## src/rtl/seq_pattern_gen_moore.sv

```systemverilog
// seq_pattern_gen_moore
// Serial bit-pattern transmitter built as a registered Moore FSM.
// On start it captures a PAT_W-bit pattern and its configuration, then
// drives the pattern MSB-first on x_out, one bit per clock. The pattern
// is repeated repeat_cnt times, and gap_len idle cycles separate the
// repetitions. done pulses for one cycle after normal completion.
// abort cancels an active transmission without pulsing done.
// All outputs are registered.

module seq_pattern_gen_moore #(
  parameter int PAT_W = 4,
  parameter int CNT_W = 4,
  parameter int GAP_W = 3
) (
  input  logic             clk,
  input  logic             rst,
  input  logic             start,
  input  logic [PAT_W-1:0] pattern,
  input  logic [CNT_W-1:0] repeat_cnt,
  input  logic [GAP_W-1:0] gap_len,
  input  logic             idle_lvl,
  input  logic             abort,
  output logic             x_out,
  output logic             valid,
  output logic             busy,
  output logic             done
);

  // Bit index wide enough to address every pattern bit.
  localparam int IDX_W = (PAT_W > 1) ? $clog2(PAT_W) : 1;
  localparam logic [IDX_W-1:0] MSB_IDX = IDX_W'(PAT_W - 1);

  typedef enum logic [1:0] {
    ST_IDLE = 2'd0,
    ST_SEND = 2'd1,
    ST_GAP  = 2'd2,
    ST_DONE = 2'd3
  } state_t;

  state_t             state_r;
  logic [PAT_W-1:0]   pat_r;        // captured pattern
  logic [CNT_W-1:0]   rep_r;        // repetitions left, current one included
  logic [GAP_W-1:0]   gap_len_r;    // captured gap length
  logic               idle_r;       // captured idle line level
  logic [IDX_W-1:0]   bit_idx_r;    // index of the bit now on x_out
  logic [GAP_W-1:0]   gap_cnt_r;    // gap cycles left after the current one

  logic [IDX_W-1:0]   next_idx_s;
  logic               last_bit_s;
  logic               last_rep_s;
  logic               has_gap_s;
  logic               gap_last_s;
  logic               start_ok_s;
  logic               cnt_zero_s;

  // Decode the counter conditions that steer the FSM.
  always_comb begin
    next_idx_s = bit_idx_r - {{(IDX_W-1){1'b0}}, 1'b1};
    last_bit_s = (bit_idx_r == {IDX_W{1'b0}});
    // A count of 1 or less means this repetition is the last one, so the
    // counter never wraps below zero.
    last_rep_s = (rep_r <= {{(CNT_W-1){1'b0}}, 1'b1});
    has_gap_s  = (gap_len_r != {GAP_W{1'b0}});
    gap_last_s = (gap_cnt_r == {GAP_W{1'b0}});
    // abort takes priority over start while idle.
    if (start && !abort) begin
      start_ok_s = 1'b1;
    end else begin
      start_ok_s = 1'b0;
    end
    cnt_zero_s = (repeat_cnt == {CNT_W{1'b0}});
  end

  // FSM state, captured configuration, counters and registered outputs.
  always_ff @(posedge clk or posedge rst) begin
    if (rst) begin
      state_r   <= ST_IDLE;
      pat_r     <= {PAT_W{1'b0}};
      rep_r     <= {CNT_W{1'b0}};
      gap_len_r <= {GAP_W{1'b0}};
      idle_r    <= 1'b0;
      bit_idx_r <= {IDX_W{1'b0}};
      gap_cnt_r <= {GAP_W{1'b0}};
      x_out     <= 1'b0;
      valid     <= 1'b0;
      busy      <= 1'b0;
      done      <= 1'b0;
    end else begin
      case (state_r)
        ST_IDLE: begin
          done <= 1'b0;
          if (start_ok_s) begin
            pat_r     <= pattern;
            rep_r     <= repeat_cnt;
            gap_len_r <= gap_len;
            idle_r    <= idle_lvl;
            bit_idx_r <= MSB_IDX;
            gap_cnt_r <= {GAP_W{1'b0}};
            if (cnt_zero_s) begin
              // Nothing to send: go straight to the completion pulse.
              state_r <= ST_DONE;
              x_out   <= idle_lvl;
              valid   <= 1'b0;
              busy    <= 1'b0;
              done    <= 1'b1;
            end else begin
              state_r <= ST_SEND;
              x_out   <= pattern[PAT_W-1];
              valid   <= 1'b1;
              busy    <= 1'b1;
            end
          end else begin
            state_r <= ST_IDLE;
            x_out   <= idle_r;
            valid   <= 1'b0;
            busy    <= 1'b0;
          end
        end

        ST_SEND: begin
          if (abort) begin
            state_r <= ST_IDLE;
            x_out   <= idle_r;
            valid   <= 1'b0;
            busy    <= 1'b0;
            done    <= 1'b0;
          end else if (!last_bit_s) begin
            // Advance to the next lower bit of the same repetition.
            bit_idx_r <= next_idx_s;
            x_out     <= pat_r[next_idx_s];
            valid     <= 1'b1;
            busy      <= 1'b1;
            done      <= 1'b0;
          end else if (last_rep_s) begin
            // LSB of the final repetition has been sent.
            rep_r   <= {CNT_W{1'b0}};
            state_r <= ST_DONE;
            x_out   <= idle_r;
            valid   <= 1'b0;
            busy    <= 1'b0;
            done    <= 1'b1;
          end else if (has_gap_s) begin
            rep_r     <= rep_r - {{(CNT_W-1){1'b0}}, 1'b1};
            state_r   <= ST_GAP;
            gap_cnt_r <= gap_len_r - {{(GAP_W-1){1'b0}}, 1'b1};
            x_out     <= idle_r;
            valid     <= 1'b0;
            busy      <= 1'b1;
            done      <= 1'b0;
          end else begin
            // No gap: the next repetition's MSB follows back-to-back.
            rep_r     <= rep_r - {{(CNT_W-1){1'b0}}, 1'b1};
            state_r   <= ST_SEND;
            bit_idx_r <= MSB_IDX;
            x_out     <= pat_r[PAT_W-1];
            valid     <= 1'b1;
            busy      <= 1'b1;
            done      <= 1'b0;
          end
        end

        ST_GAP: begin
          if (abort) begin
            state_r <= ST_IDLE;
            x_out   <= idle_r;
            valid   <= 1'b0;
            busy    <= 1'b0;
            done    <= 1'b0;
          end else if (gap_last_s) begin
            state_r   <= ST_SEND;
            bit_idx_r <= MSB_IDX;
            x_out     <= pat_r[PAT_W-1];
            valid     <= 1'b1;
            busy      <= 1'b1;
            done      <= 1'b0;
          end else begin
            gap_cnt_r <= gap_cnt_r - {{(GAP_W-1){1'b0}}, 1'b1};
            x_out     <= idle_r;
            valid     <= 1'b0;
            busy      <= 1'b1;
            done      <= 1'b0;
          end
        end

        ST_DONE: begin
          // Single-cycle completion state; start and abort are ignored.
          state_r <= ST_IDLE;
          x_out   <= idle_r;
          valid   <= 1'b0;
          busy    <= 1'b0;
          done    <= 1'b0;
        end

        default: begin
          state_r <= ST_IDLE;
          x_out   <= idle_r;
          valid   <= 1'b0;
          busy    <= 1'b0;
          done    <= 1'b0;
        end
      endcase
    end
  end

endmodule

```

## config.mk

```make
export PLATFORM = asap7
export DESIGN_NAME = seq_pattern_gen_moore
export DESIGN_NICKNAME = d
export VERILOG_FILES = /design/src/rtl/seq_pattern_gen_moore.sv
export SDC_FILE = /design/constraint.sdc
export NUM_CORES = 1
export LEC_CHECK = 0
export BUFFER_PORTS_ARGS = -buffer_cell BUFx2_ASAP7_75t_R
export CAP_MARGIN = 25
export CORE_MARGIN = 1.2
export CORE_UTILIZATION = 24
export CORNER = TC
export CTS_CLUSTER_DIAMETER = 8
export DETAILED_ROUTE_END_ITERATION = 8
export PLACE_DENSITY_LB_ADDON = 0.2
export SLEW_MARGIN = 20
export SYNTH_ARGS = -nofsm -noshare
export SYNTH_HDL_FRONTEND = slang
export SYNTH_SLANG_ARGS = --single-unit
```

## constraint.sdc

```tcl
# times in ps, capacitances in fF
create_clock -name clk -period 220 [get_ports clk]
set_clock_uncertainty 10 [all_clocks]
set_input_delay 22 -clock clk [delete_from_list [all_inputs] [get_ports clk]]
set_output_delay 22 -clock clk [all_outputs]
set_load 3 [all_outputs]
```

======== Word level (Yosys, flattened, before mapping) ========
Index checks and enable logic that the tools add are counted.
word-level totals
  register bits after elaboration ......... 23
  bits in latches ......................... 0
  bits in writable memories ............... 0
  memory bits (read-only) ................. 0
  output and inout port bits .............. 4
  memories ................................ 0
operators by class
  add/subtract/negate cells ............... 4
  $mul .................................... 0
  div/mod/pow operators ................... 0
  order comparisons ....................... 2
  equality and inequality tests ........... 15
  shift-type cells ........................ 0
  muxes and demuxes ....................... 62
  bitwise logic cells ..................... 0
  reduce and logical (&&, ||, !) cells .... 15
operator list
  cell                   number
  $mux W2                15
  $mux W1                27
  $mux W3                7
  $mux W4                4
  $ne A2 B2 Y1 const B   8
  $ne A3 B3 Y1 const B   4
  $pmux W1 S4            3
  $pmux W3 S3            1
  $pmux W2 S4            1
  $pmux W4 S2            1
  $reduce_and A8 Y1      1
  $reduce_and A7 Y1      1
  $pmux W2 S3            1
  $reduce_bool A3 Y1     2
  $sub A3 B1 Y3 const B  2
  $eq A2 B2 Y1 const B   2
  $le A4 B1 Y1 const B   1
  $logic_not A2 Y1       2
  $logic_not A4 Y1       1
  $reduce_and A2 Y1      2
  $reduce_and A4 Y1      1
  $sub A4 B1 Y4 const B  1
  $logic_not A3 Y1       1
  $lt A2 B3 Y1 const B   1
  other kinds (8)        8

======== Longest topological paths before layout ========
Gate-level depths: netlist (run 1).
  depth after elaboration ................. 6
  mapped depth ............................ 7
  gate-level depth less buffers ........... 5

======== Worst setup path after synthesis (run 1) ========
Ideal clock, no wire load.
  path type ............................... register -> register
  start ................................... register state_r[0]
  end ..................................... register bit_idx_r[1]
  setup time .............................. 27.4 ps
  arrival ................................. 211.0 ps
  setup slack ............................. -28.4 ps
  stages on the path, launching flop included .. 7
  clock period less this slack ............ 248.4 ps
  cell sequence ........................... DFFASRHQNx1 > INVx1 > AND3x1 > BUFx6f > OAI22x1 > AO221x1 > AOI22x1
between the ends
  word-level cells in the longest chain between the ends .. 3
  elaborated cells on any way between the ends .. 12
  classes of those cells .................. 8 x eq/ne; 1 x mux; 3 x reduce/logical
RTL lines
  item                                                   RTL line  RTL
  start: declaration                                     40        state_t state_r;
  start signal: assignment                               77        state_r <= ST_IDLE;
  start signal: assignment                               101       state_r <= ST_DONE;
  start signal: assignment                               107       state_r <= ST_SEND;
  $eq A2 B1 Y1 (tied with other cells)                   89        case (state_r)
  $ne A3 B3 Y1 (no source line) (tied with other cells)  n/a
  $reduce_and A7 Y1 (no source line)                     n/a
  end signal: assignment                                 82        bit_idx_r <= {IDX_W{1'b0}};
  end signal: assignment                                 129       bit_idx_r <= next_idx_s;
  end: declaration                                       45        logic [IDX_W-1:0] bit_idx_r;
Several ways; a longest one is shown, not always the timed one.
A chain may end at the register's enable or synchronous reset.

======== Worst setup path in the final report (run 1) ========
  start ................................... register state_r[0]
  end ..................................... register rep_r[0]
between the ends
  word-level cells in the longest chain between the ends .. 3
  elaborated cells on any way between the ends .. 8
  classes of those cells .................. 4 x eq/ne; 1 x mux; 3 x reduce/logical
RTL lines
  item                                                                 RTL line  RTL
  $eq A2 B1 Y1 or $logic_not A2 Y1 (tied branches)                     89
  $ne A2 B2 Y1 (no source line) or $reduce_bool A2 Y1 (tied branches)  n/a
  $reduce_and A4 Y1 (no source line)                                   n/a
  end signal: assignment                                               79        rep_r <= {CNT_W{1'b0}};
  end signal: assignment                                               94        rep_r <= repeat_cnt;
  end signal: assignment                                               136       rep_r <= {CNT_W{1'b0}};
  end: declaration                                                     42        logic [CNT_W-1:0] rep_r;
Several ways; a longest one is shown, not always the timed one.

==> results.json, run 1 <==
{
  "dp_hpwl_um": 362,
  "cts-root-buf": "BUFx2",
  "area_delta_synth_final_pct": 50.0,
  "max_slew.worst_pin.slew_ps": 72.3,
  "htreeDepth": 1,
  "ios": 20,
  "syn_avg_cell_area_um2": 0.139,
  "portBuffers": 19,
  "drt_iter0_markers": 48,
  "gp_congestion": 0.541,
  "postSynthCellCount": 154,
  "grt_pass1_wl_um": 782,
  "start_util_pct": 24.9,
  "max_cap_violations": 0,
  "finalWorstSetupSlack_ps": -32.4,
  "synth_seq_cells": 23,
  "ir_drop_uv": 4660,
  "core_um2": 85.8,
  "failed_checks": "setup timing",
  "relSlewSlack_pct": 77.4,
  "path_clk_slew_ps": 42,
  "num_rows": 34,
  "cp_data_required_time_ps": 261,
  "dieHeight_um": 11.8,
  "setup_viol": 23,
  "grt_overflow": 0,
  "ant_nets": 0,
  "synth-main-ff-cell": "DFFASRHQNx1",
  "grt_start_max_net_pins": 24,
  "async_reset_ff_share_pct": 100,
  "finish.utilization_pct": 37.3,
  "ys_seq_area_share_pct": 40.8,
  "dieArea_um2": 140,
  "yosysWarnings": 1,
  "vias": 1835,
  "ctsLongestPathBuffers": 2,
  "viasPerCell": 5.51,
  "cellLeakagePower_nw": 24.9,
  "grt_use_total_pct": 4.29,
  "wl_um": 488,
  "endpoint_kind": "flop",
  "tns_ps": -568,
  "finalHoldViolations": 0,
  "fin_crit_ps": 252,
  "routedWlPerCell_um": 1.47,
  "cts_tree": "done",
  "synthTopCellsByArea": "DFFASRHQNx1 (41%), OA21x2 (7.2%), NAND2x1 (6.1%)",
  "cts_made_buffers": 3,
  "drc": 0,
  "final_max_slew_viol_count": 0,
  "syn_area_um2": 21.3,
  "insertion_delay_ps": 50,
  "n_antenna_cell": 0,
  "pwr_density_cell_nw_per_um2": 25900,
  "dr.pass1.iters": 4,
  "hold_path.class": "input pin to flop",
  "finish.instance_area_um2": 32.0,
  "period_share_pct": 115,
  "synth_cell_types": 36,
  "grt_pass1_vias": 1729,
  "timing.hold.ws_ps": 7.19,
  "rsz0062_at_grt": "true",
  "worstPathMaxFanout": 4,
  "synth_top_area_cell": "DFFASRHQNx1",
  "critPathKind": "flop to flop",
  "status": "finished with violations",
  "cts_num_sinks": 23,
  "placed_area_um2": 28.4,
  "synth_most_common_cell": "DFFASRHQNx1",
  "drive_gt1_share_pct": 51.3,
  "max_freq_ghz": 3.96,
  "yosys-top-cells-count": "DFFASRHQNx1 (23), INVx1 (16), NAND2x1 (15), OA21x2 (15), AO21x1 (12)",
  "startpoint_type": "flop",
  "critPathArrivalTime_ps": 293,
  "synth_top_cell_area_share_pct": 40.8,
  "fin_nets": 282,
  "die_x_um": 11.8
}
## flip-flops by register name, summed over array words and instances (netlist names)
| register | cells |
|---|---|
| pat_r | 4 |
| rep_r | 4 |
| gap_cnt_r | 3 |
| gap_len_r | 3 |
| bit_idx_r | 2 |
| state_r | 2 |
| busy | 1 |
| done | 1 |
| idle_r | 1 |
| valid | 1 |
| x_out | 1 |
## worst paths after layout
path                            slack (ps)  cells after the start                   end              startpoint
worst min-delay path                     7                      5  rep_r[3]$_DFFE_PP0P_           repeat_cnt[3]
min in group asynchronous               17                      5  pat_r[2]$_DFFE_PP0P_                     rst
max in group asynchronous              158                      5  rep_r[2]$_DFFE_PP0P_                     rst
worst min register to register          57                      2  pat_r[0]$_DFFE_PP0P_    pat_r[0]$_DFFE_PP0P_
worst max-delay path                   -32                      6  rep_r[0]$_DFFE_PP0P_  state_r[0]$_DFFE_PP0P_
worst max register to register         -32                      6  rep_r[0]$_DFFE_PP0P_  state_r[0]$_DFFE_PP0P_
## per-layer routing
metal / wire length, um / GRT usage (%)
M7: 0 / 0
M6: 0 / 0
M5: 18 / 1.49
M4: 34 / 1.13
M3: 231 / 8.09
M2: 203 / 10.3
## stage by stage
step | power (W) | worst slack, ps | std cells
floorplan | 0.000584 | -23.0 | 176
global placement | 0.000715 | -27.7 | 293
detailed placement | 0.000712 | -31.1 | 293
CTS | 0.000788 | -32.3 | 322
global route | 0.000860 | -40.0 | 333
finish | 0.000828 | -32.4 | 333
## final cells by class
class,count,area (um2)
inverters,18,0.875
tie cells,23,1.01
fillers,437,53.7
multi-input cells,106,11.5
flip-flops and latches,23,8.72
well taps,68,1.98
clock buffers,4,0.292
repair buffers,91,7.64
## critical path, stage by stage (launching register included)
cell and delay (ps):
DFFASRHQNx1 74, INVx2 15, BUFx6f 20, OR4x1 50
BUFx3 26, AO222x2 40, OA21x2 18
## cells by family after synthesis
| logic type | Yosys count | share of synthesized area (%) |
|---|---|---|
| buffers and inverters | 24 | 7.10 |
| xor gates and xnor gates | 3 | 2.25 |
| and+or+nand+nor | 49 | 21.3 |
| AOI/OAI and AO/OA | 54 | 28.3 |
| DFF | 23 | 40.8 |
| other | 1 | 0.205 |
## repair_timing
item | in CTS | in global routing
pin swaps | 4 | 8
setup endpoints to repair | 23 | 23
gates cloned | 0 | 1
setup buffers | 3 | 10
gates resized for setup | 5 | 7
hold buffers | 23 | 0
endpoints found under the hold margin | 35 | 0
## power breakdown
group	switching (W)	total (W)	leakage (nW)	internal [W]
clock network	0.0000399	0.0000585	0.273	0.0000186
registers	0.0000471	0.000249	4.11	0.000202
logic	0.000225	0.000521	20.5	0.000295
## cells in the final DEF (no fill, tap or decap), drive strengths merged, types with 6 or more instances in the layout
| cell type | n |
|---|---|
| INV | 18 |
| OA21 | 15 |
| DFFASRHQN | 23 |
| TIEHI | 23 |
| OR3 | 7 |
| AND2 | 6 |
| AO21 | 13 |
| NAND2 | 15 |
| AOI21 | 6 |
| AND3 | 9 |
| BUF | 95 |
No activity file was read; power rests on OpenSTA's default activity.
==> inputs of run 2 (changes only) <==
- RECOVER_POWER: unset -> 50
==> run 2 against run 1 <==
- the run still ends with setup timing unresolved
- highest routed layer unchanged
- die area is the same
- largest power group unchanged
- global-route usage is the same
- combinational power is essentially flat
- non-clock buffer count is the same
==> results.json, run 2 (synthesis gave the netlist of run 1 again) <==
{
  "status": "finished with violations",
  "failed_checks": "setup timing",
  "gp_congestion": 0.541,
  "viasPerCell": 5.50,
  "finalWorstSetupSlack_ps": -32.7,
  "cts-root-buf": "BUFx2",
  "cts_tree": "done",
  "max_freq_ghz": 3.96,
  "vias": 1830,
  "placedCellCount": 293,
  "fin_crit_ps": 253,
  "ios": 20,
  "cellLeakagePower_nw": 24.9,
  "multiInputGateArea_um2": 11.5,
  "portBuffers": 19,
  "drive_gt1_share_pct": 51.3,
  "area_delta_synth_final_pct": 49.9,
  "wl_um": 488,
  "n_antenna_cell": 0,
  "path_clk_slew_ps": 42,
  "dieHeight_um": 11.8,
  "seqCellArea_um2": 8.72,
  "period_share_pct": 115,
  "fin_nets": 282,
  "power_w": 0.000828,
  "min_from": "repeat_cnt[3]",
  "grt_use_total_pct": 4.29,
  "r2r-start": "state_r[0]$_DFFE_PP0P_",
  "cts_made_buffers": 3,
  "num_rows": 34,
  "die_x_um": 11.8,
  "endpoint_kind": "flop",
  "ctsLongestPathBuffers": 2,
  "core_um2": 85.8,
  "ant_nets": 0,
  "drc": 0,
  "grt_pass1_wl_um": 782,
  "nFillCells": 438,
  "routedWlPerCell_um": 1.47,
  "dp_hpwl_um": 362,
  "cp_data_required_time_ps": 261,
  "relSlewSlack_pct": 67.8,
  "pwr_density_cell_nw_per_um2": 25900,
  "critPathArrivalTime_ps": 294,
  "dieArea_um2": 140,
  "ir_drop_uv": 4670,
  "mostFrequentLayoutCell": "BUFx2",
  "dp_slack_ps": -31.1,
  "final_max_slew_viol_count": 0,
  "htreeDepth": 1,
  "rsz0062_at_grt": "true",
  "max_slew.worst_pin.slew_ps": 103,
  "fin_cells": 333,
  "start_util_pct": 24.9,
  "hold_path.class": "input pin to flop",
  "grt_overflow": 0,
  "insertion_delay_ps": 50,
  "dr.pass1.iters": 4,
  "top_regs": "pat_r (4), rep_r (4)",
  "tns_ps": -573,
  "critPathKind": "flop to flop",
  "setup_viol": 23,
  "finalHoldViolations": 0,
  "mostFrequentLayoutCells": "BUFx2 (47), BUFx3 (43), DFFASRHQNx1 (23), TIEHIx1 (23)",
  "cts_num_sinks": 23,
  "max_cap_violations": 0,
  "worstPathMaxFanout": 4,
  "startpoint_type": "flop",
  "drt_iter0_markers": 29,
  "grt_pass1_vias": 1729,
  "critPathLaunch": "state_r[0]$_DFFE_PP0P_",
  "grt_start_max_net_pins": 24
}
==> run 2: cell types whose count changed in the layout (fill, tap and decap cells not counted) <==
cell | before | now
BUFx2 | 46 | 47
BUFx3 | 44 | 43
==> run 2: layout make-up <==
cell class | instances | area share, %
inverters | 18 | 2.73
flip-flops and latches | 23 | 27.2
repair buffers | 91 | 23.8
clock buffers | 4 | 0.911
well taps | 68 | 6.20
tie cells | 23 | 3.14
multi-input cells | 106 | 35.9
==> run 2: repair_timing <==
action	4_1_cts	5_1_grt
setup endpoints to repair	23	23
hold endpoints to repair	35	0
pin swaps	4	8
gates resized for setup	5	7
setup buffers	3	10
gates cloned	0	1
hold buffers	23	0
==> run 2: per-layer routing <==
metal  track usage [%]  wire, um  up-vias  part of all wire (%)
M7                   0         0        -                     0
M6                   0         0        0                     0
M5                1.49        18        0                   3.7
M4                1.13        34       12                   7.0
M3                8.09       232       92                    48
M2                10.3       202      982                    41
M1                   -         -      744                     -
==> run 2: metrics by stage <==
stage / utilization [%] / hold slack, ps / cell area (um2)
final: 37.3 / 7.41 / 32.0
after global routing: 37.3 / 7.36 / 32.0
after CTS: 35.9 / 7.65 / 30.8
after detailed placement: 33.1 / 37.5 / 28.4
after global placement: 33.1 / 36.5 / 28.4
after floorplan: - / 16.2 / 22.7
==> run 2: final timing paths <==
path	slack (ps)	endpoint	depth (start not counted)
worst min register to register	57	pat_r[0]$_DFFE_PP0P_	2
worst max register to register	-33	rep_r[0]$_DFFE_PP0P_	6
worst max-delay path	-33	rep_r[0]$_DFFE_PP0P_	6
min in group asynchronous	26	pat_r[2]$_DFFE_PP0P_	5
max in group asynchronous	145	done$_DFF_PP0_	5
worst min-delay path	7	rep_r[3]$_DFFE_PP0P_	5
==> run 2: critical path, cell delays in order, from the launching register on <==
cell         delay [ps]
DFFASRHQNx1          74
INVx2                15
BUFx6f               20
OR4x1                50
BUFx3                27
AO222x2              40
OA21x2               18
==> run 2: report_power, final <==
part           leakage, nW  total [W]  switching (W)  internal [W]
logic                 20.5   0.000521       0.000226      0.000295
clock network        0.273  0.0000585      0.0000399     0.0000186
registers             4.11   0.000249      0.0000471      0.000202
==> inputs of run 3 (changes only) <==
- CORE_UTILIZATION: 24 -> 52
==> run 3 against run 2 <==
- the flow still finishes with violations (setup timing)
- first-iteration DRC count increased by 3.4%
- global-route usage increased by 4.8 points
- power increased by 8.3%
- critical endpoint is now state_r[1]$_DFFE_PP0P_
- routed wire length increased by 12%
- sequential share of layout area decreased by 0.62 points
- fmax decreased by 2.2%
- critical path depth unchanged
- clock-buffer cell count unchanged
==> results.json, run 3 (synthesis gave the netlist of run 1 again) <==
{
  "drt_iter0_markers": 30,
  "cts_made_buffers": 3,
  "cellLeakagePower_nw": 27.0,
  "finish.instance_area_um2": 32.7,
  "max_freq_ghz": 3.87,
  "routedWlPerCell_um": 1.72,
  "relSlewSlack_pct": 68.6,
  "fin_crit_ps": 258,
  "dr.pass1.iters": 2,
  "grt_start_max_net_pins": 24,
  "finalWorstSetupSlack_ps": -38.4,
  "ctsLongestPathBuffers": 2,
  "finish.utilization_pct": 83.5,
  "gp_congestion": 0.537,
  "start_util_pct": 54.4,
  "num_rows": 23,
  "critPathArrivalTime_ps": 288,
  "final_max_slew_viol_count": 0,
  "vias": 2032,
  "finalHoldViolations": 0,
  "ios": 20,
  "period_share_pct": 117,
  "ir_drop_uv": 9760,
  "cp_data_required_time_ps": 250,
  "portBuffers": 19,
  "worstPathMaxFanout": 6,
  "viasPerCell": 6.41,
  "htreeDepth": 1,
  "dieArea_um2": 77.5,
  "rsz0062_at_grt": "true",
  "max_slew.worst_pin.slew_ps": 101,
  "critPathKind": "flop to flop",
  "n_antenna_cell": 0,
  "status": "finished with violations",
  "ant_nets": 0,
  "area_delta_synth_final_pct": 53.4,
  "failed_checks": "setup timing",
  "cts-root-buf": "BUFx2",
  "r2r_cells": 6,
  "die_x_um": 8.81,
  "fin_nets": 288,
  "setup_viol": 23,
  "cts_num_sinks": 23,
  "pwr_density_cell_nw_per_um2": 27400,
  "drc": 0,
  "hold_path.class": "input pin to flop",
  "dp_hpwl_um": 349,
  "insertion_delay_ps": 52,
  "timing.hold.ws_ps": 4.50,
  "core_um2": 39.2,
  "grt_pass1_wl_um": 893,
  "endpoint_kind": "flop",
  "grt_overflow": 0,
  "grt_use_total_pct": 9.07,
  "grt_pass1_vias": 1945,
  "startpoint_type": "flop",
  "cts_tree": "done",
  "path_clk_slew_ps": 43,
  "max_cap_violations": 0,
  "mostFrequentLayoutCells": "BUFx2 (46), BUFx3 (46), DFFASRHQNx1 (23), TIEHIx1 (23)",
  "holdPathStages": 4,
  "dieHeight_um": 8.81,
  "wl_um": 545,
  "placed_area_um2": 28.1,
  "drive_gt1_share_pct": 55.0,
  "top_regs": "pat_r (4), rep_r (4)"
}
run 3: cell types whose count changed in the layout (fill, tap and decap cells not counted), moves of 3 or more:
cell and delta:
BUFx3 +3, BUFx6f +3, NAND2x1 -3, NAND2x2 +3
run 3: where the power goes:
group / total (W) / internal, W / switching, W
clock: 0.0000727 / 0.0000331 / 0.0000395
combinational: 0.000575 / 0.000324 / 0.000251
sequential: 0.000250 / 0.000202 / 0.0000478
total: 0.000897 / 0.000559 / 0.000339
run 3: layout make-up:
type	instances	area, um2
tie cells	23	1.01
flip-flops and latches	23	8.72
inverters	18	0.875
fillers	161	6.49
multi-input cells	106	12.1
repair buffers	97	8.33
clock buffers	4	0.423
well taps	46	1.34
run 3: stage by stage:
stage,power (W),setup slack [ps],setup TNS [ps],std cells
after floorplan,0.000584,-23.0,-166,176
after global placement,0.000715,-25.0,-402,275
after detailed placement,0.000722,-31.2,-431,275
after CTS,0.000864,-33.2,-518,314
after global routing,0.000924,-45.4,-787,317
final,0.000897,-38.4,-663,317
run 3: timing repair:
item / in CTS / in global routing
resized for setup: 13 / 10
setup buffers: 13 / 2
endpoints found under the hold margin: 35 / 1
pin swaps: 8 / 13
endpoints found under the setup margin: 23 / 23
cloned: 1 / 0
hold buffers: 22 / 1
run 3: path summary, 6_finish.rpt:
check	start	to	slack, ps
max in group asynchronous	rst	rep_r[2]$_DFFE_PP0P_	144
worst max register to register	state_r[1]$_DFFE_PP0P_	state_r[1]$_DFFE_PP0P_	-38
min in group asynchronous	rst	gap_cnt_r[1]$_DFFE_PP0P_	24
worst max-delay path	state_r[1]$_DFFE_PP0P_	state_r[1]$_DFFE_PP0P_	-38
worst min-delay path	abort	valid$_DFF_PP0_	5
worst min register to register	pat_r[2]$_DFFE_PP0P_	pat_r[2]$_DFFE_PP0P_	61
run 3: layer usage:
| layer | up-vias | track usage, % | wire length, um |
|---|---|---|---|
| M2 | 1109 | 19.0 | 185 |
| M6 | 0 | 0 | 0 |
| M1 | 756 | - | - |
| M7 | - | 0 | 0 |
| M5 | 0 | 3.06 | 18 |
| M3 | 149 | 19.5 | 286 |
| M4 | 18 | 2.19 | 55 |
run 3: critical path, stage by stage, from the launching register on:
cell,delay (ps)
DFFASRHQNx1,85
INVx3,22
BUFx6f,22
OR3x1,26
AO21x1,24
OA211x2,41
AOI21x1,14
